<file path="src/rtl/branch_pc_unit_pkg.sv">
// Shared definitions for the branch/PC stage.
//   PC_W        : width of every address in the stage
//   INSTR_BYTES : sequential fetch step and the BL link offset
//   PIPE_AHEAD  : the architectural PC reads as branch address + 8
//   bpu_state_t : RUN / FLUSH, exported on the interface for observation
package branch_pkg;
    localparam int PC_W        = 32;
    localparam int INSTR_BYTES = 4;
    localparam int PIPE_AHEAD  = 8;

    typedef enum logic {
        RUN   = 1'b0,
        FLUSH = 1'b1
    } bpu_state_t;
endpackage

</file>
<file path="src/rtl/branch_pc_unit_if.sv">
// Bus between the execute/fetch side and branch_pc_unit.
//   master : drives branch_* and fetch_ready, observes the fetch request,
//            squash, link write and the FSM state
//   slave  : the branch_pc_unit itself
// Handshake: a fetch request is transferred on a rising edge where
// fetch_valid & fetch_ready are both 1. Only then does fetch_pc step by 4;
// while fetch_valid & !fetch_ready it is held, except for a taken-branch
// redirect, which replaces fetch_pc regardless of fetch_ready.
interface branch_pc_unit_if;
    import branch_pkg::*;

    logic            branch_valid;
    logic            branch_cond_pass;
    logic            branch_link;
    logic [PC_W-1:0] branch_pc;
    logic [PC_W-1:0] branch_offset;
    logic            fetch_ready;
    logic [PC_W-1:0] fetch_pc;
    logic            fetch_valid;
    logic            squash;
    logic            lr_we;
    logic [PC_W-1:0] lr_wdata;
    bpu_state_t      state;

    modport master (
        output branch_valid, branch_cond_pass, branch_link,
        output branch_pc, branch_offset, fetch_ready,
        input  fetch_pc, fetch_valid, squash, lr_we, lr_wdata, state
    );

    modport slave (
        input  branch_valid, branch_cond_pass, branch_link,
        input  branch_pc, branch_offset, fetch_ready,
        output fetch_pc, fetch_valid, squash, lr_we, lr_wdata, state
    );
endinterface

</file>
<file path="src/rtl/branch_pc_unit_target.sv">
// Combinational branch target: branch_pc + 8 + offset (mod 2^32), with the
// two low bits cleared so the redirect is always word aligned.
//   branch_pc     in  : address of the branch instruction
//   branch_offset in  : sign-extended, word-scaled offset
//   target        out : aligned redirect address
module branch_target_adder
    import branch_pkg::*;
(
    input  logic [PC_W-1:0] branch_pc,
    input  logic [PC_W-1:0] branch_offset,
    output logic [PC_W-1:0] target
);
    localparam logic [PC_W-1:0] ALIGN_MASK = ~(PC_W'(INSTR_BYTES) - PC_W'(1));

    assign target = (branch_pc + PC_W'(PIPE_AHEAD) + branch_offset) & ALIGN_MASK;
endmodule

</file>
<file path="src/rtl/branch_pc_unit.sv">
// Fetch PC register and taken-branch redirect.
//   clk, rst : single clock, synchronous active-high reset
//   bus      : slave side of branch_pc_unit_if (branch inputs, fetch
//              handshake, squash, link write, FSM state)
// Parameters: RESET_PC (fetch address after reset), FLUSH_SLOTS (>= 1,
// number of cycles squash stays high after a redirect).
module branch_pc_unit
    import branch_pkg::*;
#(
    parameter logic [31:0] RESET_PC    = 32'h0000_0000,
    parameter int          FLUSH_SLOTS = 2
) (
    input  logic              clk,
    input  logic              rst,
    branch_pc_unit_if.slave   bus
);
    localparam logic [0:0] ST_RUN   = 1'b0;
    localparam logic [0:0] ST_FLUSH = 1'b1;
    localparam int         CNT_W    = $clog2(FLUSH_SLOTS + 1);

    logic [0:0]      state_q;
    logic [CNT_W-1:0] flush_cnt_q;
    logic [PC_W-1:0] fetch_pc_q;
    logic            fetch_valid_q;
    logic            squash_q;
    logic            lr_we_q;
    logic [PC_W-1:0] lr_wdata_q;
    logic [PC_W-1:0] target;
    logic            taken;

    branch_target_adder u_target (
        .branch_pc     (bus.branch_pc),
        .branch_offset (bus.branch_offset),
        .target        (target)
    );

    // Branches arriving while flushing are themselves wrong-path.
    assign taken = bus.branch_valid & bus.branch_cond_pass & (state_q == ST_RUN);

    always_ff @(posedge clk) begin
        if (rst) begin
            state_q       <= ST_RUN;
            flush_cnt_q   <= '0;
            fetch_pc_q    <= RESET_PC;
            fetch_valid_q <= 1'b0;
            squash_q      <= 1'b0;
            lr_we_q       <= 1'b0;
            lr_wdata_q    <= '0;
        end else begin
            fetch_valid_q <= 1'b1;
            lr_we_q       <= 1'b0;
            if (taken) begin
                fetch_pc_q  <= target;
                state_q     <= ST_FLUSH;
                flush_cnt_q <= CNT_W'(FLUSH_SLOTS);
                squash_q    <= 1'b1;
                if (bus.branch_link) begin
                    lr_we_q    <= 1'b1;
                    lr_wdata_q <= bus.branch_pc + PC_W'(INSTR_BYTES);
                end
            end else begin
                if (fetch_valid_q && bus.fetch_ready) begin
                    fetch_pc_q <= fetch_pc_q + PC_W'(INSTR_BYTES);
                end
                if (state_q == ST_FLUSH) begin
                    flush_cnt_q <= flush_cnt_q - CNT_W'(1);
                    // Counter about to hit zero: this edge ends the squash window.
                    if (flush_cnt_q == CNT_W'(1)) begin
                        squash_q <= 1'b0;
                        state_q  <= ST_RUN;
                    end
                end
            end
        end
    end

    assign bus.fetch_pc    = fetch_pc_q;
    assign bus.fetch_valid = fetch_valid_q;
    assign bus.squash      = squash_q;
    assign bus.lr_we       = lr_we_q;
    assign bus.lr_wdata    = lr_wdata_q;
    assign bus.state       = bpu_state_t'(state_q);
endmodule

</file>
<file path="src/flat_wrapper.sv">
// flat-port wrapper written by rule: the top's interface ports become plain ports
module branch_pc_unit_flat import branch_pkg::*;
#(
    parameter logic [31:0] RESET_PC    = 32'h0000_0000,
    parameter int          FLUSH_SLOTS = 2
)
  (clk, rst, bus_branch_valid, bus_branch_cond_pass, bus_branch_link, bus_branch_pc, bus_branch_offset, bus_fetch_ready, bus_fetch_pc, bus_fetch_valid, bus_squash, bus_lr_we, bus_lr_wdata, bus_state);
  branch_pc_unit_if bus_i ();
  input  logic clk;
  input  logic rst;
  input wire logic [$bits(bus_i.branch_valid)-1:0] bus_branch_valid;
  input wire logic [$bits(bus_i.branch_cond_pass)-1:0] bus_branch_cond_pass;
  input wire logic [$bits(bus_i.branch_link)-1:0] bus_branch_link;
  input wire logic [$bits(bus_i.branch_pc)-1:0] bus_branch_pc;
  input wire logic [$bits(bus_i.branch_offset)-1:0] bus_branch_offset;
  input wire logic [$bits(bus_i.fetch_ready)-1:0] bus_fetch_ready;
  output wire logic [$bits(bus_i.fetch_pc)-1:0] bus_fetch_pc;
  output wire logic [$bits(bus_i.fetch_valid)-1:0] bus_fetch_valid;
  output wire logic [$bits(bus_i.squash)-1:0] bus_squash;
  output wire logic [$bits(bus_i.lr_we)-1:0] bus_lr_we;
  output wire logic [$bits(bus_i.lr_wdata)-1:0] bus_lr_wdata;
  output wire logic [$bits(bus_i.state)-1:0] bus_state;
  assign bus_i.branch_valid = bus_branch_valid;
  assign bus_i.branch_cond_pass = bus_branch_cond_pass;
  assign bus_i.branch_link = bus_branch_link;
  assign bus_i.branch_pc = bus_branch_pc;
  assign bus_i.branch_offset = bus_branch_offset;
  assign bus_i.fetch_ready = bus_fetch_ready;
  assign bus_fetch_pc = bus_i.fetch_pc;
  assign bus_fetch_valid = bus_i.fetch_valid;
  assign bus_squash = bus_i.squash;
  assign bus_lr_we = bus_i.lr_we;
  assign bus_lr_wdata = bus_i.lr_wdata;
  assign bus_state = bus_i.state;
  branch_pc_unit #(.RESET_PC(RESET_PC), .FLUSH_SLOTS(FLUSH_SLOTS)) u_core (.clk(clk), .rst(rst), .bus(bus_i));
endmodule
</file>
<file path="config.mk">
export PLATFORM = ihp-sg13g2
export DESIGN_NAME = branch_pc_unit_flat
export DESIGN_NICKNAME = d
export VERILOG_FILES = /design/src/rtl/branch_pc_unit_pkg.sv /design/src/rtl/branch_pc_unit_if.sv /design/src/rtl/branch_pc_unit_target.sv /design/src/rtl/branch_pc_unit.sv /design/src/flat_wrapper.sv
export SDC_FILE = /design/constraint.sdc
export NUM_CORES = 1
export LEC_CHECK = 0
export ABC_CLOCK_PERIOD_IN_PS = 5500
export BUFFER_PORTS_ARGS = -buffer_cell sg13g2_buf_2
export CAP_MARGIN = 20
export CORE_ASPECT_RATIO = 0.5
export CORE_MARGIN = 20
export CORE_UTILIZATION = 55
export DETAILED_ROUTE_END_ITERATION = 7
export PLACE_DENSITY = 0.78
export SETUP_SLACK_MARGIN = 0.02
export SLEW_MARGIN = 25
export SYNTH_ARGS = -nofsm -noshare
export SYNTH_HDL_FRONTEND = slang
export SYNTH_SLANG_ARGS = --single-unit
export TNS_END_PERCENT = 30
</file>
<file path="constraint.sdc">
create_clock -name clk -period 5.5 [get_ports clk]
set_input_delay 0.825 -clock clk [delete_from_list [all_inputs] [get_ports clk]]
set_output_delay 0.825 -clock clk [all_outputs]
set_load 0.1 [all_outputs]
</file>
==> reports/metrics.cfg, run 1 <==
[synth]
synth.avg_cell_area_sq_um=12.5
synth_comb_area_leader=simple AND/OR/NAND/NOR gates
synth_cells=980
synth_compound_area_share_pct=15.9
ys_seq_area_share_pct=27.2
yosys-top-cells-area=dfrbpq_1 27%, xnor2_1 12%, nor2_1 8.9%, o21ai_1 8.1%, nand2_1 6.0%
synth_xor_area_share_pct=17.1
syn_area_sq_mm=0.0123
synth_warnings=1
synth_flop_cell=dfrbpq_1
yosys-mux-area-fraction_pct=0.889
synth_largest_area_cell=dfrbpq_1
synth_simple_gate_area_share_pct=29.9
synth.top_cell.area_share_pct=27.2
ys_types=34
synth_seq_cells=68

[floorplan]
dieArea_sq_mm=0.0365
die_h_um=146
initial_core_util_pct=57.0
ioPinCount=138
core_area_sq_mm=0.0215
n_tap_cell=0
row_count=27
die-width_um=251

[power]
p_leak_nw=529
power.density_mw_per_mm2=125
total_power_mw=1.77
peakVddDrop_v=0.00271

[worst_setup_path]
cp_slowest_stage_delay_ns=0.33
path_cells=buf_2, nand3_1, nor2_2, nand3_1, nor2_2, nand4_1, nor3_2, nand3_1, nor2_2, nand3_1, nor2_2, nand4_1, o21ai_1, nand3b_1, o21ai_1, nor2_2
start_kind=input pin
crit_top_cell=nor2_2
worst_ep_required_time_ns=5.69
cp_slowest_cell=nand4_1
worstRegToRegCells=13
end_kind=flip-flop
path_class=input pin to flip-flop
reg2reg_slack_ns=3.56
reg2reg_from=u_core.bus.fetch_pc[18]
r2r_end=u_core.bus.fetch_pc[31]
path_max_fanout=8
critPathArrivalTime_ns=3.43

[timing]
fanout_violations=1
setup_viol=0
period_share_pct=58.9
max_slew_margin_pct=80.2
layout_setup_ws_ns=2.26
rsz0062_at_grt=false
drv_slew=0
clock_skew_ns=0.0199
setup-tns-final_ns=0
hold_violations=0
holdWs_ns=0.309
period_minus_slack_ns=3.24
tightest_slew_ns=0.495
fmax_mhz=308

[cells_and_area]
drive_gt1_share_pct=13.4
most-common-layout-cells=151 x nor2_1, 135 x buf_2, 110 x o21ai_1, 104 x xnor2_1, 102 x nand2_1
finalNetCount=1236
finish.instance_area_sq_mm=0.0142
antenna_cells=0
final_common_cell=nor2_1
fin_util_pct=66.2
fill_cells=1143
fin_cells=1176
area_growth_pct=16.2

[global_routing]
grt_max_degree=17
antenna_found_initial=0
grt_pass1_wl_um=41200
grt_overflow=0
grt_pass1_vias=6669
track_usage_pct=9.40

[place]
dpl.cell_count=1147
post_dp_cell_area_sq_mm=0.0134
post-dp-hpwl_um=21300
gp_congestion=0.497
pre_cts_ws_ns=1.92
numPortBuffers=135

[route]
wl_metal3_um=11200
firstDrtPassIters=5
wl_per_cell_um=22.2
post-route-drc-count=0
drt_iter0_markers=407
totalWireLength_um=26100
wl_metal2_um=14000
dr_wl_metal4_um=870
num_vias=6791
drtAntennaViolNets=0
vias_per_cell=5.77

[job]
maxCapViolations=0

[clock_network]
root_buffer=buf_8
cts_resized=0
path_clk_slew_ns=0.03
insertion_delay_ns=0.30
cts.sinks=68
postCtsSetupBuffers=0
cts_hold_buf=0
htreeDepth=4
cts_tree=built
clk_path_buf_depth=2
cts_buffers=17

[hold_path]
hp-start=u_core.bus.lr_wdata[1]
holdCritPathClass=flip-flop to flip-flop
hold_path_depth=2
min_to=u_core.bus.lr_wdata[1]

[status]
status=finished with violations
violations=fanout limit

routing by layer:
| metal | global-route usage, % | share of wire [%] |
|---|---|---|
| Metal5 | 0 | 0.088 |
| Metal2 | 23.7 | 54 |
| Metal3 | 14.8 | 43 |
| Metal4 | 0 | 3.3 |
worst max-delay path, delay by kind of cell:
family	cells	cell delay (ns)
AOI/OAI and AO/OA	2	0.21
buffers and inverters	1	0.11
and+or+nand+nor	13	2.28
power breakdown:
part           switching, mW  internal, mW
logic                  0.280         0.134
clock network          0.193         0.441
registers             0.0175         0.708
synthesized netlist by cell type (9+ instances only):
master	n
a21o_1	13
a21oi_1	43
a221oi_1	10
a22oi_1	23
and2_1	39
buf_1	59
buf_2	9
buf_4	9
dfrbpq_1	68
inv_1	32
nand2_1	102
nand2b_1	13
nand3_1	35
nand4_1	16
nor2_1	151
nor3_1	44
o21ai_1	110
xnor2_1	104
xor2_1	40
layout make-up:
type | count | area [sq um] | area share (%)
Clock inverter | 12 | 65.3 | 0.459
Tie cell | 70 | 508 | 3.57
Multi-Input combinational cell | 791 | 7810 | 54.9
Inverter | 32 | 174 | 1.22
Timing Repair Buffer | 186 | 1590 | 11.2
Clock buffer | 17 | 749 | 5.26
Sequential cell | 68 | 3330 | 23.4
how the worst max path moves through the flow:
stage                                      from                 endpoint  slack, ns
after floorplan           bus_branch_offset[11]  u_core.bus.fetch_pc[28]       2.59
after global placement         bus_branch_pc[2]  u_core.bus.lr_wdata[31]       1.96
after detailed placement       bus_branch_pc[2]  u_core.bus.lr_wdata[31]       1.92
after CTS                      bus_branch_pc[2]  u_core.bus.lr_wdata[31]       2.24
after global routing           bus_branch_pc[2]  u_core.bus.lr_wdata[31]       2.00
final                          bus_branch_pc[2]  u_core.bus.lr_wdata[31]       2.26
flip-flops by register name (all words and copies together) (netlist names):
name and flops:
u_core.bus.squash 1, u_core.bus.lr_wdata 32, u_core.bus.lr_we 1, u_core.bus.fetch_pc 30
u_core.flush_cnt_q 2, u_core.bus.state 1, u_core.bus.fetch_valid 1
kinds of logic (layout without fill, tap and decap cells):
family | count (synthesis) | count (layout)
flip-flops | 68 | 68
AO/OA/AOI/OAI | 199 | 199
multiplexers | 6 | 6
buffers and inverters | 119 | 247
AND/OR/NAND/NOR | 442 | 442
other | 2 | 70
XOR/XNOR | 144 | 144
Power figures use the tool's default switching activity.
==> run 2: changes to the inputs <==
ABC_CLOCK_PERIOD_IN_PS = 3100   (was 5500)
clock period = 3.1 ns   (was 5.5 ns; I/O delays follow)
==> run 2 against run 1 <==
Against the previous run:
- hold slack better by 0.0010 ns
- worst setup slack worse by 1.9 ns
- total power up 77%
- clock skew down 0.0058 ns
- design area up 0.57%
- clock power up 76%
- the run still ends with fanout limit unresolved
- highest routed layer unchanged
- routed wire length up 0.34%
- first-iteration DRC count up 16%
==> reports/metrics.cfg, run 2 (synthesized netlist as in run 1, its figures left out) <==
[status]
status=finished with violations
violations=fanout limit

[floorplan]
core_area_sq_mm=0.0215
die_h_um=146
die-width_um=251
n_tap_cell=0
row_count=27
ioPinCount=138
dieArea_sq_mm=0.0365
initial_core_util_pct=57.0

[place]
gp_congestion=0.497
post-dp-hpwl_um=21200
numPortBuffers=135
dpl.cell_count=1158

[route]
firstDrtPassIters=5
num_vias=6861
drtAntennaViolNets=0
wl_per_cell_um=22.1
post-route-drc-count=0
wl_metal3_um=11400
wl_metal2_um=14100
highest_layer=Metal5
totalWireLength_um=26200
vias_per_cell=5.78
drt_iter0_markers=471
dr_wl_metal4_um=633

[clock_network]
cts_buffers=17
path_clk_slew_ns=0.03
clk_path_buf_depth=2
cts_tree=built
cts_resized=0
postCtsSetupBuffers=0
cts_hold_buf=0
root_buffer=buf_8
htreeDepth=4
cts.sinks=68
insertion_delay_ns=0.30

[global_routing]
grt_max_degree=17
track_usage_pct=9.30
grt_pass1_wl_um=40700
grt_pass1_vias=6720
grt_overflow=0
antenna_found_initial=0

[cells_and_area]
final_common_cell=nor2_1
finalNetCount=1247
drive_gt1_share_pct=13.4
fin_cells=1187
antenna_cells=0
largest_reg_flops=32
most-common-layout-cells=151 x nor2_1, 136 x buf_2, 110 x o21ai_1, 104 x xnor2_1, 102 x nand2_1
fill_cells=1162
area_growth_pct=16.9

[timing]
fmax_mhz=371
period_share_pct=87.0
setup_viol=0
setup-tns-final_ns=0
drv_slew=0
period_minus_slack_ns=2.70
tightest_slew_ns=0.407
rsz0062_at_grt=false
hold_violations=0
fanout_violations=1
max_slew_margin_pct=83.8
clock_skew_ns=0.0141

[job]
maxCapViolations=0

[worst_setup_path]
end_kind=flip-flop
r2r_end=u_core.bus.fetch_pc[31]
critPathArrivalTime_ns=2.87
reg2reg_from=u_core.bus.fetch_pc[18]
start_kind=input pin
reg2reg_slack_ns=1.22
worst_ep_required_time_ns=3.27
worstRegToRegCells=13
path_max_fanout=8
path_class=input pin to flip-flop

[power]
power_frac_comb_pct=23.5
clkPwrFrac_pct=35.7
peakVddDrop_v=0.00491
pwr-share-seq_pct=40.9
total_power_mw=3.15
p_sw_share_pct=27.6
p_int_mw=2.28
power.density_mw_per_mm2=220
p_switching_mw=0.868
p_leak_nw=517

[hold_path]
min_to=u_core.bus.lr_wdata[0]
holdCritPathClass=flip-flop to flip-flop
hp-start=u_core.bus.lr_wdata[0]
hold_path_depth=2

run 2: changes by cell type in the layout (fill, tap and decap cells not counted), sizes merged:
cell  before  now
buf      203  214
run 2: how the worst max path moves through the flow:
stage,start,endpoint,slack [ns],cells after the start
4_1_cts,bus_branch_pc[1],u_core.bus.fetch_pc[28],0.44,15
6_report,bus_branch_offset[11],u_core.bus.fetch_pc[28],0.40,16
3_3_place_gp,bus_branch_pc[1],u_core.bus.fetch_pc[28],0.15,15
5_1_grt,bus_branch_pc[1],u_core.bus.fetch_pc[28],0.19,15
3_5_place_dp,bus_branch_pc[1],u_core.bus.fetch_pc[28],0.1,15
2_1_floorplan,bus_branch_offset[11],u_core.bus.fetch_pc[28],0.55,17
run 2: per-layer routing:
layer,vias up,global-route usage (%)
Metal4,2,0
Metal5,-,0
Metal3,138,15.0
Metal1,3632,-
Metal2,3089,23.0
run 2: area by class of cell:
| class | count | area [sq um] | area share (%) |
|---|---|---|---|
| Clock buffer | 17 | 749 | 5.23 |
| Clock inverter | 12 | 65.3 | 0.456 |
| Inverter | 32 | 174 | 1.22 |
| Multi-Input combinational cell | 791 | 7810 | 54.6 |
| Sequential cell | 68 | 3330 | 23.3 |
| Tie cell | 70 | 508 | 3.55 |
| Timing Repair Buffer | 197 | 1680 | 11.7 |
run 2: critical path, cell delays in order:
cell	delay (ns)
buf_2	0.09
xnor2_1	0.21
nand4_1	0.17
o21ai_1	0.06
a22oi_1	0.12
a22oi_1	0.23
nand4_1	0.18
o21ai_1	0.07
a22oi_1	0.17
o21ai_1	0.16
nand4_1	0.21
o21ai_1	0.23
o21ai_1	0.09
a221oi_1	0.16
mux2_1	0.20
nor2_1	0.06
run 2: power groups by stage:
stage / Sequential [mW] / Clock, mW / Combinational (mW)
final: 1.29 / 1.12 / 0.739
after CTS: 1.29 / 1.15 / 0.736
after global routing: 1.29 / 1.19 / 0.799
after global placement: 1.30 / 0 / 0.720
after floorplan: 1.47 / 0 / 0.415
after detailed placement: 1.30 / 0 / 0.731
run 2: stage by stage:
step	hold WS, ns	setup WS, ns	cell area (sq um)	utilization [%]
after floorplan	0.296	0.549	12700	-
after global placement	0.297	0.151	13500	62.8
after detailed placement	0.305	0.0986	13500	62.8
after CTS	0.310	0.443	14300	66.6
after global routing	0.322	0.191	14300	66.6
final	0.310	0.402	14300	66.6
==> run 3: changes to the inputs <==
PLACE_DENSITY = 0.77   (was 0.78)
SYNTH_HIERARCHICAL = 1   (was unset)
==> run 3 against run 2 <==
Against the previous run:
- the flow still finishes with violations (fanout limit)
- global-route usage up 0.93 points
- count of clock-buffer cells in the layout stayed put
- die area rose by 3.2%
- design area up 3.9%
- critical path depth decreased by 1
- first-iteration DRC count fell by 2.5%
- largest cell class unchanged
==> reports/metrics.cfg, run 3 <==
[route]
wl_per_cell_um=24.9
vias_per_cell=6.09
num_vias=7202
drtAntennaViolNets=0
post-route-drc-count=0
firstDrtPassIters=5
drt_iter0_markers=459
totalWireLength_um=29500

[hold_path]
hp-start=u_core/bus.lr_wdata[0]
hold_path_depth=2
holdCritPathClass=flip-flop to flip-flop
min_to=u_core/bus.lr_wdata[0]

[floorplan]
ioPinCount=138
dieArea_sq_mm=0.0377
initial_core_util_pct=58.1
n_tap_cell=0
die-width_um=255
core_area_sq_mm=0.0219
row_count=27
die_h_um=148

[synth]
synth.top_cell.area_share_pct=26.9
ys_seq_area_share_pct=26.9
synth_flop_cell=dfrbpq_1
yosys-top-cells-area=dfrbpq_1 27%, xnor2_1 10%, o21ai_1 6.6%, a21oi_1 6.0%, xor2_1 5.7%
synth_cells=966
syn_area_sq_mm=0.0127
yosys-top-cells-count=93 x o21ai_1, 90 x nand2_1, 89 x nor2_1, 89 x xnor2_1, 84 x a21oi_1
synth.avg_cell_area_sq_um=13.2
ys_types=43
synth_largest_area_cell=dfrbpq_1
synth.most_common_cell=o21ai_1
synth_warnings=5
synth_seq_cells=70

[status]
violations=fanout limit
status=finished with violations

[worst_setup_path]
r2r_end=u_core/bus.lr_wdata[9]
worstRegToRegCells=7
reg2reg_from=u_core/bus.state
worst_ep_required_time_ns=3.26
path_max_fanout=5
reg2reg_slack_ns=1.40
end_kind=flip-flop
critPathArrivalTime_ns=2.85
path_class=input pin to flip-flop
start_kind=input pin

[clock_network]
cts_hold_buf=0
htreeDepth=4
cts_resized=0
postCtsSetupBuffers=0
cts_tree=built
insertion_delay_ns=0.29
cts.sinks=70
clk_path_buf_depth=2
cts_buffers=17
root_buffer=buf_8
path_clk_slew_ns=0.03

[timing]
hold_violations=0
rsz0062_at_grt=false
fanout_violations=1
tightest_slew_ns=0.435
setup_viol=0
fmax_mhz=372
setup-tns-final_ns=0
max_slew_margin_pct=82.6
drv_slew=0
period_share_pct=86.7
clock_skew_ns=0.00443
period_minus_slack_ns=2.69

[global_routing]
antenna_found_initial=0
track_usage_pct=10.2
grt_overflow=0
grt_pass1_vias=7081
grt_pass1_wl_um=45500
grt_max_degree=17

[power]
power.density_mw_per_mm2=216
total_power_mw=3.22
peakVddDrop_v=0.00573
p_leak_nw=512

[job]
maxCapViolations=0

[cells_and_area]
finish.instance_area_sq_mm=0.0149
antenna_cells=0
area_growth_pct=16.6
drive_gt1_share_pct=15.2
finalNetCount=1245
most-common-layout-cells=137 x buf_2, 93 x o21ai_1, 90 x nand2_1, 89 x nor2_1, 89 x xnor2_1
final_common_cell=buf_2

[place]
numPortBuffers=137
post-dp-hpwl_um=24600
gp_congestion=0.515
post_dp_cell_area_sq_mm=0.0141

[run 3: worst max path at each step]
stage                startpoint                 endpoint  slack (ns)  depth (start not counted)
2_1_floorplan  bus_branch_pc[8]  u_core/bus.fetch_pc[31]        0.72                         15
3_3_place_gp   bus_branch_pc[0]  u_core/bus.fetch_pc[23]        0.29                         15
3_5_place_dp   bus_branch_pc[0]  u_core/bus.fetch_pc[28]        0.18                         16
4_1_cts        bus_branch_pc[0]  u_core/bus.fetch_pc[28]        0.50                         16
5_1_grt        bus_branch_pc[0]  u_core/bus.fetch_pc[23]        0.21                         15
6_report       bus_branch_pc[0]  u_core/bus.fetch_pc[23]        0.41                         15
[run 3: power breakdown]
group	switching, mW	internal (mW)
Combinational	0.539	0.245
Sequential	0.0346	1.29
Clock	0.326	0.780
Total	0.899	2.32
[run 3: area by class of cell]
type / instances / area [sq um]
Clock buffer: 17 / 749
Clock inverter: 10 / 54.4
Fill cell: 1177 / 7070
Inverter: 27 / 149
Multi-Input combinational cell: 785 / 8250
Sequential cell: 70 / 3430
Tie cell: 72 / 523
Timing Repair Buffer: 202 / 1710
[run 3: per-layer routing]
| metal | share of wire [%] | vias up | track usage (%) | wire length [um] |
|---|---|---|---|---|
| Metal1 | - | 3740 | - | - |
| Metal2 | 53 | 3274 | 25.3 | 15600 |
| Metal3 | 44 | 186 | 16.6 | 13100 |
| Metal4 | 2.8 | 2 | 0.0824 | 828 |
| Metal5 | 0.0068 | - | 0 | 2 |
[run 3: metrics by stage]
step / utilization, % / setup slack, ns / cells / hold slack (ns)
floorplan: - / 0.716 / 1036 / 0.311
global placement: 64.1 / 0.294 / 1156 / 0.284
detailed placement: 64.1 / 0.182 / 1156 / 0.294
CTS: 67.8 / 0.503 / 1183 / 0.302
global route: 67.8 / 0.213 / 1183 / 0.313
finish: 67.8 / 0.412 / 1183 / 0.299
[run 3: logic make-up after synthesis]
kind of cell	count (synthesis)	share of synthesized area (%)
buffers and inverters	109	8.25
flip-flops	70	26.9
AND/OR/NAND/NOR	403	28.8
XOR/XNOR	139	15.8
AO/OA/AOI/OAI	224	17.4
other	2	0.114
multiplexers	19	2.73
[run 3: critical path: stages]
cell and delay, ns:
buf_2 0.07, nand3_1 0.12, a221oi_1 0.39, a21oi_2 0.13
o21ai_1 0.16, a221oi_1 0.17, o21ai_1 0.31, a21o_2 0.21
nand3_1 0.11, nand2_2 0.07, nand2_2 0.07, a221oi_1 0.16
xor2_1 0.22, o21ai_1 0.11, a21oi_1 0.08
